File: src/rtl/instruction_controller.sv
// rtl/instruction_controller.sv - instruction register and Moore sequencer driving datapath
module instruction_controller (
    input  logic        clk,
    input  logic        reset,
    input  logic        load,
    input  logic        s,
    input  logic [15:0] in,
    output logic        w,
    output logic [2:0]  readnum,
    output logic [2:0]  writenum,
    output logic        write,
    output logic        vsel,
    output logic        loada,
    output logic        loadb,
    output logic        loadc,
    output logic        loads,
    output logic        asel,
    output logic        bsel,
    output logic [1:0]  shift,
    output logic [1:0]  ALUop,
    output logic [15:0] datapath_in
);

    typedef enum logic [2:0] {
        S_WAIT,
        S_DECODE,
        S_WRITE_IMM,
        S_GET_A,
        S_GET_B,
        S_ALU,
        S_WRITE_REG
    } state_t;

    state_t      state_q, state_d;
    logic [15:0] ir_q, ir_d;

    logic [2:0] opcode;
    logic [1:0] op;
    logic [2:0] rn, rd, rm;
    logic [1:0] sh;
    logic       is_mov_imm, is_mov_reg, is_alu, is_cmp, is_mvn;

    assign opcode = ir_q[15:13];
    assign op     = ir_q[12:11];
    assign rn     = ir_q[10:8];
    assign rd     = ir_q[7:5];
    assign sh     = ir_q[4:3];
    assign rm     = ir_q[2:0];

    assign is_mov_imm = (opcode == 3'b110) && (op == 2'b10);
    assign is_mov_reg = (opcode == 3'b110) && (op == 2'b00);
    assign is_alu     = (opcode == 3'b101);
    assign is_cmp     = is_alu && (op == 2'b01);
    assign is_mvn     = is_alu && (op == 2'b11);

    assign datapath_in = {{8{ir_q[7]}}, ir_q[7:0]};

    always_ff @(posedge clk) begin
        if (reset) begin
            state_q <= S_WAIT;
            ir_q    <= 16'h0000;
        end else begin
            state_q <= state_d;
            ir_q    <= ir_d;
        end
    end

    always_comb begin
        state_d  = state_q;
        ir_d     = ir_q;
        w        = 1'b0;
        readnum  = 3'd0;
        writenum = 3'd0;
        write    = 1'b0;
        vsel     = 1'b0;
        loada    = 1'b0;
        loadb    = 1'b0;
        loadc    = 1'b0;
        loads    = 1'b0;
        asel     = 1'b0;
        bsel     = 1'b0;
        shift    = 2'b00;
        ALUop    = 2'b00;

        case (state_q)
            S_WAIT: begin
                w = 1'b1;
                // IR captured on the same edge that starts; DECODE sees the new word
                if (load) ir_d = in;
                if (s) state_d = S_DECODE;
            end
            S_DECODE: begin
                if (is_mov_imm)      state_d = S_WRITE_IMM;
                else if (is_mov_reg) state_d = S_GET_B;
                else if (is_alu)     state_d = S_GET_A;
                else                 state_d = S_WAIT;
            end
            S_WRITE_IMM: begin
                readnum  = rn;
                writenum = rn;
                vsel     = 1'b1;
                write    = 1'b1;
                state_d  = S_WAIT;
            end
            S_GET_A: begin
                readnum  = rn;
                writenum = rn;
                loada    = 1'b1;
                state_d  = S_GET_B;
            end
            S_GET_B: begin
                readnum  = rm;
                writenum = rm;
                loadb    = 1'b1;
                state_d  = S_ALU;
            end
            S_ALU: begin
                shift = sh;
                asel  = is_mov_reg || is_mvn;
                ALUop = is_alu ? op : 2'b00;
                if (is_cmp) begin
                    loads   = 1'b1;
                    state_d = S_WAIT;
                end else begin
                    loadc   = 1'b1;
                    state_d = S_WRITE_REG;
                end
            end
            S_WRITE_REG: begin
                readnum  = rd;
                writenum = rd;
                write    = 1'b1;
                state_d  = S_WAIT;
            end
            default: state_d = S_WAIT;
        endcase
    end

endmodule

File: config.mk
export PLATFORM = asap7
export DESIGN_NAME = instruction_controller
export DESIGN_NICKNAME = d
export VERILOG_FILES = /design/src/rtl/instruction_controller.sv
export SDC_FILE = /design/constraint.sdc
export NUM_CORES = 1
export LEC_CHECK = 0
export ABC_AREA = 1
export BUFFER_PORTS_ARGS = -buffer_cell BUFx4_ASAP7_75t_R
export CAP_MARGIN = 0
export CORE_UTILIZATION = 45
export CORNER = TC
export DETAILED_ROUTE_END_ITERATION = 12
export HOLD_SLACK_MARGIN = 12.0
export MAX_ROUTING_LAYER = M5
export PLACE_DENSITY = 0.77
export SYNTH_ARGS = -nofsm -noshare
export SYNTH_HDL_FRONTEND = slang
export SYNTH_SLANG_ARGS = --single-unit
File: constraint.sdc
# times in ps, capacitances in fF
create_clock -name clk -period 240 [get_ports clk]
set_input_delay 48 -clock clk [delete_from_list [all_inputs] [get_ports clk]]
set_output_delay 48 -clock clk [all_outputs]
set_load 0.5 [all_outputs]
File: asap7_excerpts/config.mk
# Some lines of asap7/config.mk
# A value set with ?= is a default, which the design's own settings replace.
export DONT_USE_CELLS          = *x1p*_ASAP7* *xp*_ASAP7*
export DONT_USE_CELLS          += SDF* ICG*
export PLACE_DENSITY ?= 0.60
export MIN_ROUTING_LAYER       ?= M2
export MIN_CLK_ROUTING_LAYER   ?= M4
export MAX_ROUTING_LAYER       ?= M7
File: asap7_excerpts/tech.lef
# Some lines of asap7/lef/asap7_tech_1x_201209.lef
LAYER M1
  TYPE ROUTING ;
  DIRECTION VERTICAL ;
  PITCH 0.036 ;
  WIDTH 0.018 ;
END M1
LAYER M2
  TYPE ROUTING ;
  DIRECTION HORIZONTAL ;
  WIDTH 0.018 ;
  PITCH 0.045 0.036 ;
END M2
LAYER M3
  TYPE ROUTING ;
  DIRECTION VERTICAL ;
  PITCH 0.036 ;
  WIDTH 0.018 ;
END M3
LAYER M4
  TYPE ROUTING ;
  DIRECTION HORIZONTAL ;
  PITCH 0.048 ;
  WIDTH 0.024 ;
END M4
LAYER M5
  TYPE ROUTING ;
  DIRECTION VERTICAL ;
  PITCH 0.048 ;
  WIDTH 0.024 ;
END M5
LAYER M6
  TYPE ROUTING ;
  DIRECTION HORIZONTAL ;
  PITCH 0.064 ;
  WIDTH 0.032 ;
END M6
LAYER M7
  TYPE ROUTING ;
  DIRECTION VERTICAL ;
  PITCH 0.064 ;
  WIDTH 0.032 ;
  TYPE ROUTING ;
  DIRECTION VERTICAL ;
END M7
# Some lines of asap7/lef/asap7sc7p5t_28_R_1x_220121a.lef
SITE asap7sc7p5t
  CLASS CORE ;
  SIZE 0.054 BY 0.270 ;
END asap7sc7p5t
File: asap7_excerpts/setRC.tcl
# Some lines of asap7/setRC.tcl
# Resistance in kohm and capacitance in fF, per um of wire. Final timing uses extracted values instead.
set_layer_rc -layer M2 -resistance 4.62311E-02 -capacitance 1.84542E-01
set_layer_rc -layer M3 -resistance 3.63251E-02 -capacitance 1.53955E-01
set_layer_rc -layer M4 -resistance 2.03083E-02 -capacitance 1.89434E-01
set_layer_rc -layer M5 -resistance 1.93005E-02 -capacitance 1.71593E-01
set_layer_rc -layer M6 -resistance 1.18619E-02 -capacitance 1.76146E-01
set_layer_rc -layer M7 -resistance 1.25311E-02 -capacitance 1.47030E-01
set_wire_rc -signal -resistance 3.23151E-02 -capacitance 1.73323E-01
set_wire_rc -clock -resistance 5.13971E-02 -capacitance 1.44549E-01
File: asap7_excerpts/cells.lib
/* An excerpt, not the whole library; the values are those that the flow read. It holds, for a
   selection of cell families, the type with the most instances after synthesis of run 1. Some cells
   of the worst setup path after layout of run 1 are included. Delay tables are given for some arcs
   of that path. All files have the units and conditions of the first. Other cells, attributes and
   tables are omitted. */
/* asap7/lib/NLDM/asap7sc7p5t_INVBUF_RVT_TT_nldm_220122.lib.gz */
library (asap7sc7p5t_INVBUF_RVT_TT_nldm_211120) {
  delay_model : table_lookup;
  capacitive_load_unit (1,ff);
  leakage_power_unit : "1pW";
  time_unit : "1ps";
  voltage_unit : "1V";
  nom_temperature : 25;
  nom_voltage : 0.7;
  operating_conditions (PVT_0P7V_25C) {
    process : 1;
    temperature : 25;
    voltage : 0.7;
  }
  cell (BUFx2_ASAP7_75t_R) {
    area : 0.0729;
    leakage_power () {
      value : 136.426;
    }
    pin (Y) {
      direction : output;
      function : "A";
    }
    pin (A) {
      direction : input;
      capacitance : 0.534279;
      rise_capacitance : 0.534279;
      fall_capacitance : 0.53423;
    }
  }
  cell (INVx1_ASAP7_75t_R) {
    area : 0.04374;
    leakage_power () {
      value : 51.1588;
    }
    pin (Y) {
      direction : output;
      function : "!A";
    }
    pin (A) {
      direction : input;
      capacitance : 0.619928;
      rise_capacitance : 0.619928;
      fall_capacitance : 0.619647;
    }
  }
}
/* asap7/lib/NLDM/asap7sc7p5t_SEQ_RVT_TT_nldm_220123.lib */
library (asap7sc7p5t_SEQ_RVT_TT_nldm_220123) {
  cell (DFFHQNx1_ASAP7_75t_R) {
    area : 0.2916;
    leakage_power () {
      value : 229.737;
    }
    pin (QN) {
      direction : output;
      function : "IQN";
    }
    pin (CLK) {
      direction : input;
      capacitance : 0.474736;
      rise_capacitance : 0.474467;
      fall_capacitance : 0.474736;
    }
    pin (D) {
      direction : input;
      capacitance : 0.558822;
      rise_capacitance : 0.558822;
      fall_capacitance : 0.555706;
    }
    ff (IQN,IQNN) {
      clocked_on : "CLK";
      next_state : "!D";
    }
  }
}
/* asap7/lib/NLDM/asap7sc7p5t_SIMPLE_RVT_TT_nldm_211120.lib.gz */
library (asap7sc7p5t_SIMPLE_RVT_TT_nldm_211120) {
  lu_table_template (delay_template_7x7_x1) {
    variable_1 : input_net_transition;
    variable_2 : total_output_net_capacitance;
  }
  cell (AND3x1_ASAP7_75t_R) {
    area : 0.08748;
    pin (Y) {
      direction : output;
      function : "(A * B * C)";
      timing () {
        related_pin : "B";
        timing_sense : positive_unate;
        timing_type : combinational;
        cell_fall (delay_template_7x7_x1) {
          index_1 ("5, 10, 20, 40, 80, 160, 320");
          index_2 ("0.72, 1.44, 2.88, 5.76, 11.52, 23.04, 46.08");
          values ( \
            "14.5214, 17.1845, 22.0656, 31.499, 50.2182, 87.5521, 162.173", \
            "16.3601, 19.0343, 23.9222, 33.3599, 52.0742, 89.4104, 164.031", \
            "19.7583, 22.4385, 27.3335, 36.799, 55.5242, 92.8715, 167.486", \
            "24.8667, 27.6454, 32.6509, 42.161, 60.903, 98.2612, 172.872", \
            "31.8246, 34.7575, 39.8673, 49.4251, 68.2475, 105.633, 180.242", \
            "41.0039, 44.2734, 49.5903, 59.1919, 78.0458, 115.436, 190.123", \
            "53.179, 56.8929, 62.663, 72.5318, 91.3252, 128.557, 203.362" \
          );
        }
      }
    }
    pin (A) {
      direction : input;
      capacitance : 0.589755;
      rise_capacitance : 0.589102;
      fall_capacitance : 0.589755;
    }
    pin (B) {
      direction : input;
      capacitance : 0.553015;
      rise_capacitance : 0.553015;
      fall_capacitance : 0.541101;
    }
    pin (C) {
      direction : input;
      capacitance : 0.55229;
      rise_capacitance : 0.55229;
      fall_capacitance : 0.539277;
    }
  }
  cell (NAND2x1_ASAP7_75t_R) {
    area : 0.08748;
    leakage_power () {
      value : 91.2355;
    }
    pin (Y) {
      direction : output;
      function : "(!A) + (!B)";
    }
    pin (A) {
      direction : input;
      capacitance : 0.990183;
      rise_capacitance : 0.990183;
      fall_capacitance : 0.953971;
    }
    pin (B) {
      direction : input;
      capacitance : 0.990331;
      rise_capacitance : 0.988843;
      fall_capacitance : 0.990331;
    }
  }
  cell (OR3x1_ASAP7_75t_R) {
    area : 0.08748;
    pin (Y) {
      direction : output;
      function : "(A) + (B) + (C)";
      timing () {
        related_pin : "C";
        timing_sense : positive_unate;
        timing_type : combinational;
        cell_fall (delay_template_7x7_x1) {
          index_1 ("5, 10, 20, 40, 80, 160, 320");
          index_2 ("0.72, 1.44, 2.88, 5.76, 11.52, 23.04, 46.08");
          values ( \
            "27.9606, 31.5357, 37.4773, 47.77, 66.8839, 104.335, 178.991", \
            "29.074, 32.6708, 38.621, 48.8835, 68.0187, 105.477, 180.134", \
            "31.1625, 34.7543, 40.6799, 50.9759, 70.111, 107.56, 182.219", \
            "34.8504, 38.4776, 44.4442, 54.7112, 73.8859, 111.315, 185.969", \
            "40.131, 43.9123, 50.0861, 60.5315, 79.814, 117.305, 191.944", \
            "47.9471, 51.9898, 58.5046, 69.3361, 88.8213, 126.511, 201.259", \
            "60.1479, 64.6324, 71.6151, 82.9485, 102.859, 140.383, 215.225" \
          );
        }
      }
    }
    pin (A) {
      direction : input;
      capacitance : 0.591509;
      rise_capacitance : 0.591509;
      fall_capacitance : 0.589412;
    }
    pin (B) {
      direction : input;
      capacitance : 0.553062;
      rise_capacitance : 0.541743;
      fall_capacitance : 0.553062;
    }
    pin (C) {
      direction : input;
      capacitance : 0.553348;
      rise_capacitance : 0.540973;
      fall_capacitance : 0.553348;
    }
  }
}
; ---- The excerpt's cells in the synthesized netlist of run 1
[synth_cells_by_type]
columns = lib_cell, count, total_area_um2
row1 = NAND2x1, 34, 2.974
row2 = BUFx2, 22, 1.604
row3 = INVx1, 21, 0.919
row4 = DFFHQNx1, 19, 5.540
row5 = AND3x1, 12, 1.050
row6 = OR3x1, 3, 0.262
row7 = types not in the excerpt (15), 52, 6.080
row8 = total, 163, 18.429

; ---- Slew, load and delay along the final worst setup path of run 1
; Loads are pin plus wire capacitance. Wire resistance can move a delay away from a plain table lookup.
[layout_path_start]
kind = register -> output
launch_clk_at_ps = 49.9
[layout_path_arcs]
columns = lib_cell, pins, edge_in_out, wire_delay_in_ps, input_slew_ps, fanout, output_load_fF, cell_delay_ps
row1 = DFFHQNx2, CLK->QN, rise->rise, 0.0, 41.3, 5, 5.98, 79.8
row2 = INVx1, A->Y, rise->fall, 0.4, 43.0, 5, 4.09, 29.6
row3 = AND3x1, B->Y, fall->fall, 0.2, 37.4, 1, 0.61, 23.8
row4 = OR3x1, C->Y, fall->fall, 0.0, 8.2, 2, 1.30, 31.5
row5 = BUFx4, A->Y, fall->fall, 0.1, 16.0, 1, 0.74, 27.3
[layout_path_end]
t_arrival_ps = 242.7
t_required_ps = 192.0
slack_ps = -50.7

==> results.toml, run 1 <==
[setup_path]
cp.required_ps = 192
reg2reg_slack_ps = -17
cp-end-kind = "output pin"
cp-start-kind = "register"
worstReg2RegEnd = "ir_q[12]$_SDFFE_PP0P_"
worstSetupStartpoint = "state_q[1]$_SDFFE_PP0P_"
crit_type = "reg2out"
worstReg2RegStart = "state_q[1]$_SDFFE_PP0P_"
rr_worst_depth = 8
cp-endpoint = "readnum[1]"
worstPathMaxFanout = 5
arrival_ps = 243

[yosys]
yosys_register_bits = 19
synth-async-reset-ratio_pct = 0
synth_top_area_share_pct = 30.1
synth_area_leader_cell = "DFFHQNx1"
synth.cell_area_um2 = 18.4
synth_cell_types = 21
synth_nets = 183
synthesis.instances = 163
ys.flop_type = "DFFHQNx1"
avgSynthCellArea_um2 = 0.113
ys_top_cells_by_area = "DFFHQNx1 30%, NAND2x1 16%, AOI21x1 12%"
synth_common_cells = "34 x NAND2x1, 22 x BUFx2, 21 x INVx1"
synth_warnings = 1
synth.most_common_cell = "NAND2x1"
yosysSeqAreaShare_pct = 30.1

[floorplanning]
io_pins = 55
initial_core_util_pct = 46.6
dieArea_um2 = 70.5
die_x_um = 8.40
num_rows = 23
fp.dieH_um = 8.40
core_region_area_um2 = 39.6

[global_route]
grt_overflow_total = 0
grt_max_degree = 20
grt_pass1_vias = 1415
grt_pass1_wl_um = 633
track_usage_pct = 9.34

[timing]
rsz0062_at_grt = "yes"
maxSlewHeadroom_pct = 80.0
slew_violations = 0
setup_viol = 34
tightestPinTransition_ps = 64.1
post-route-min-period_ps = 291
timing.hold.ws_ps = 20.1
final.setup_skew_ps = 6.04
fmax_ghz = 3.44
hold_viol = 0
layout_worst_path_cycle_share_pct = 121
worst_slack_ps = -50.7

[routing]
vias = 1407
wl_m2_um = 140
routedWlPerCell_um = 1.53
drt-vias-per-instance = 5.35
route.top_layer_used = "M5"
ant_nets = 0
drtIter0Drc = 13
drt-total-wl_um = 403
wl_m4_um = 31
drc_errors = 0
routed-wl-m3_um = 202
first_pass_iters = 2

[outcome]
failed_checks = "setup timing"
status = "finished, violations left"

[cts]
cts_hold_buffers = 0
clk_latency_ps = 50
clkTransAtPathRegs_ps = 41
clk_path_buf_depth = 2
ctsHtreeMaxLevel = 1
clk_root_buffer_cell = "BUFx2"
numCtsBuffers = 3
clock_sinks = 19
tritoncts = "done"

[placement]
placed_cells = 246
routabilityCongestion = 0.533
hpwlAfterDp_um = 303
port_buffers = 53

[run]
max_cap_violations = 0

[layout]
stdcell_count = 263
n_antenna_cell = 0
synthToLayoutAreaGrowth_pct = 42.6
drive_gt1_share_pct = 43.8
utilization_pct = 66.4
final_nets = 238

[worst_hold_path]
hold_depth = 3
hold_class = "in2reg"

[power_and_ir_drop]
power_density_nw_per_um2 = 9780
p_leak_nw = 29.4
vdd_drop_max_mv = 4.94
## how the worst min path moves through the flow
stage / endpoint / slack (ps) / start
floorplan: ir_q[9]$_SDFFE_PP0P_ / 54 / in[9]
global placement: ir_q[9]$_SDFFE_PP0P_ / 70 / ir_q[9]$_SDFFE_PP0P_
detailed placement: ir_q[9]$_SDFFE_PP0P_ / 70 / ir_q[9]$_SDFFE_PP0P_
CTS: ir_q[9]$_SDFFE_PP0P_ / 22 / in[9]
global route: ir_q[7]$_SDFFE_PP0P_ / 20 / in[7]
finish: ir_q[9]$_SDFFE_PP0P_ / 20 / in[9]
## timing repair
action	in CTS	in global routing
pin swaps	2	4
setup buffers	8	4
hold endpoints to repair	0	0
gates resized for setup	17	2
gates cloned	0	2
endpoints found under the setup margin	18	34
## report_power, final
| group | internal, mW | leakage (nW) | switching, mW |
|---|---|---|---|
| clock network | 0.0542 | 0.921 | 0.0343 |
| registers | 0.101 | 4.30 | 0.00365 |
| logic | 0.0325 | 24.2 | 0.0318 |
## critical path, stage by stage, from the launching register on
cell      delay (ps)
DFFHQNx2          80
INVx1             30
AND3x1            24
OR3x1             32
BUFx4             27
## placed cells by master, fill, tap and decap left out, types with 4 or more instances in the layout
master and count:
BUFx3 18, BUFx4 46, BUFx4f 4, AND3x1 11, AOI21x1 19, NAND2x1 34
DFFHQNx1 18, NOR2x1 8, BUFx6f 7, AND2x2 4, INVx1 19
## cells by family after synthesis
| kind of cell | share of synthesized area (%) |
|---|---|
| AO/OA/AOI/OAI | 15.6 |
| flip-flops | 30.1 |
| AND/OR/NAND/NOR | 34.9 |
| other | 0.237 |
| buffers and inverters | 19.2 |
## state kept, by name, indices dropped and copies added, names as in the netlist
| name | count |
|---|---|
| ir_q | 16 |
| state_q | 3 |
## metal layers
metal	up-vias	track usage, %
M7	-	-
M6	0	-
M5	0	4.03
M4	32	2.34
M3	85	14.8
M2	701	13.8
M1	589	-
## metrics by stage
step / worst slack, ps / power [mW] / instance area (µm²) / TNS (ps)
after detailed placement: -5.58 / 0.166 / 23.8 / -30.5
after floorplan: 1.02 / 0.149 / 18.4 / 0
after CTS: -48.6 / 0.252 / 25.6 / -731
after global placement: 0.728 / 0.165 / 23.8 / 0
after global routing: -57.7 / 0.263 / 26.3 / -1219
final: -50.7 / 0.257 / 26.3 / -996
## final cells by class
type / count / area, µm²
clock buffer: 4 / 0.656
fill: 210 / 13.3
inverter: 23 / 1.12
multi-input combinational: 93 / 9.45
sequential: 19 / 5.55
tap: 46 / 1.34
tie: 1 / 0.0437
timing repair buffer: 76 / 8.02
timing repair inverter: 1 / 0.0875
Note: power is estimated with default switching activity, not from simulation.
==> run 2, diff against run 1 <==
--- a/config.mk
+++ b/config.mk
@@ -8,12 +8,12 @@
 export ABC_AREA = 1
 export BUFFER_PORTS_ARGS = -buffer_cell BUFx4_ASAP7_75t_R
 export CAP_MARGIN = 0
-export CORE_UTILIZATION = 45
+export CORE_UTILIZATION = 50
 export CORNER = TC
 export DETAILED_ROUTE_END_ITERATION = 12
 export HOLD_SLACK_MARGIN = 12.0
 export MAX_ROUTING_LAYER = M5
-export PLACE_DENSITY = 0.77
+export PLACE_DENSITY = 0.81
 export SYNTH_ARGS = -nofsm -noshare
 export SYNTH_HDL_FRONTEND = slang
 export SYNTH_SLANG_ARGS = --single-unit
==> constraint.sdc (replaced) <==
# times in ps, capacitances in fF
create_clock -name clk -period 270 [get_ports clk]
set_input_delay 54 -clock clk [delete_from_list [all_inputs] [get_ports clk]]
set_output_delay 54 -clock clk [all_outputs]
set_load 0.5 [all_outputs]
==> run 2 against run 1 <==
Effect of this change: via count is the same; register-to-register slack gained 27 ps; cell count shrank 3.4%; non-clock buffer count shrank 6; clock power shrank 53%; sequential share of layout area grew 0.92 points; sequential cell count is the same; worst hold slack gained 13 ps; first-iteration DRC count shrank 62%; combinational power shrank 18%; clock skew shrank 1.4 ps; the flow still finishes with violations (setup timing).
==> results.toml, run 2 (synthesis results as in run 1) <==
[setup_path]
worstSetupStartpoint = "state_q[1]$_SDFFE_PP0P_"
crit_type = "reg2out"
cp-endpoint = "readnum[1]"
worstReg2RegEnd = "ir_q[10]$_SDFFE_PP0P_"
arrival_ps = 244
worstReg2RegStart = "state_q[1]$_SDFFE_PP0P_"
cp-start-kind = "register"
rr_worst_depth = 7
reg2reg_slack_ps = 10
worstPathMaxFanout = 6
cp-end-kind = "output pin"
cp.required_ps = 216

[power_and_ir_drop]
p_leak_nw = 27.6
vdd_drop_max_mv = 2.19
power_density_nw_per_um2 = 7420

[cts]
cts_hold_buffers = 0
clock_sinks = 19
numCtsBuffers = 3
clk_path_buf_depth = 2
ctsHtreeMaxLevel = 1
tritoncts = "done"
clk_root_buffer_cell = "BUFx2"
clk_latency_ps = 47
clkTransAtPathRegs_ps = 35

[floorplanning]
core_region_area_um2 = 35.6
die_x_um = 8.07
num_rows = 22
dieArea_um2 = 65.1
fp.dieH_um = 8.07
initial_core_util_pct = 51.8
io_pins = 55

[layout]
final_area_um2 = 25.2
final_nets = 231
largest_reg_flops = 16
final_cell_mix = "45 x BUFx4, 34 x NAND2x1, 19 x INVx1, 19 x AOI21x1, 18 x DFFHQNx1"
reg_top3 = "ir_q: 16 flops, state_q: 3 flops"
top_register = "ir_q"
synthToLayoutAreaGrowth_pct = 36.6
layout_commonest_cell = "BUFx4"
drive_gt1_share_pct = 41.9
stdcell_count = 254
n_antenna_cell = 0

[global_route]
track_usage_pct = 10.4
grt_pass1_vias = 1465
grt_overflow_total = 0
grt_pass1_wl_um = 659
grt_max_degree = 20

[routing]
drc_errors = 0
drt-vias-per-instance = 5.54
ant_nets = 0
drt-total-wl_um = 398
drtIter0Drc = 5
routedWlPerCell_um = 1.57
first_pass_iters = 2
vias = 1407

[timing]
tightestPinTransition_ps = 65.2
rsz0062_at_grt = "yes"
slew_violations = 0
worst_slack_ps = -28.5
final.setup_skew_ps = 4.66
post-route-min-period_ps = 298
timing.hold.ws_ps = 32.7
layout_worst_path_cycle_share_pct = 111
hold_viol = 0
fmax_ghz = 3.35
maxSlewHeadroom_pct = 79.6
setup_viol = 13

[placement]
dp_slack_ps = 11.3
port_buffers = 53
hpwlAfterDp_um = 309
placed_cells = 240
routabilityCongestion = 0.550
post_dp_cell_area_um2 = 23.3

[outcome]
failed_checks = "setup timing"
status = "finished, violations left"

[worst_hold_path]
hold_class = "in2reg"
hold_depth = 3

[run]
max_cap_violations = 0
==> run 2: changes by cell type in the layout (fill, tap and decap cells not counted), sizes merged <==
cell	previous run	this run
BUF	80	74
INV	24	23
==> run 2: metal layers <==
metal | vias to the layer above | GRT usage [%] | wire length (µm)
M2 | 709 | 15.0 | 139
M3 | 92 | 16.9 | 198
M6 | 0 | - | 0
M5 | 0 | 3.83 | 24
M4 | 31 | 3.15 | 36
M1 | 575 | - | -
M7 | - | - | 0
==> run 2: metrics by stage <==
| step | utilization, % | total power, mW | TNS, ps |
|---|---|---|---|
| finish | 70.7 | 0.187 | -289 |
| detailed placement | 65.4 | 0.146 | 0 |
| floorplan | - | 0.133 | 0 |
| CTS | 70.4 | 0.187 | -247 |
| global route | 70.7 | 0.193 | -391 |
| global placement | 65.4 | 0.145 | 0 |
==> run 2: worst max-delay path: stages, from the launching register on <==
cell	delay (ps)
DFFHQNx2	81
NOR2x1	31
AND3x1	22
OR3x1	33
BUFx4	28
==> run 2: worst min path at each step <==
stage	startpoint	to	slack (ps)
floorplan	in[9]	ir_q[9]$_SDFFE_PP0P_	60
global placement	ir_q[10]$_SDFFE_PP0P_	ir_q[10]$_SDFFE_PP0P_	70
detailed placement	ir_q[10]$_SDFFE_PP0P_	ir_q[10]$_SDFFE_PP0P_	70
CTS	in[0]	ir_q[0]$_SDFFE_PP0P_	32
global route	in[9]	ir_q[9]$_SDFFE_PP0P_	30
finish	in[0]	ir_q[0]$_SDFFE_PP0P_	33
==> run 2: cell type report <==
| class | instances | area [µm²] |
|---|---|---|
| Inverter | 23 | 1.12 |
| Tie cell | 1 | 0.0437 |
| Timing Repair Buffer | 70 | 7.16 |
| Tap cell | 44 | 1.28 |
| Clock buffer | 4 | 0.292 |
| Multi-Input combinational cell | 93 | 9.72 |
| Sequential cell | 19 | 5.55 |
| Fill cell | 166 | 10.4 |
==> run 2: timing repair <==
action                     CTS  global route
pin swaps                    7             3
setup endpoints to repair   17            16
cloned                       0             0
resized for setup           20             2
setup buffers                9             1
==> run 2: power breakdown <==
part	switching (mW)	leakage, nW	internal, mW
clock network	0.0265	0.273	0.0152
registers	0.00315	4.30	0.0895
logic	0.0271	23.0	0.0255
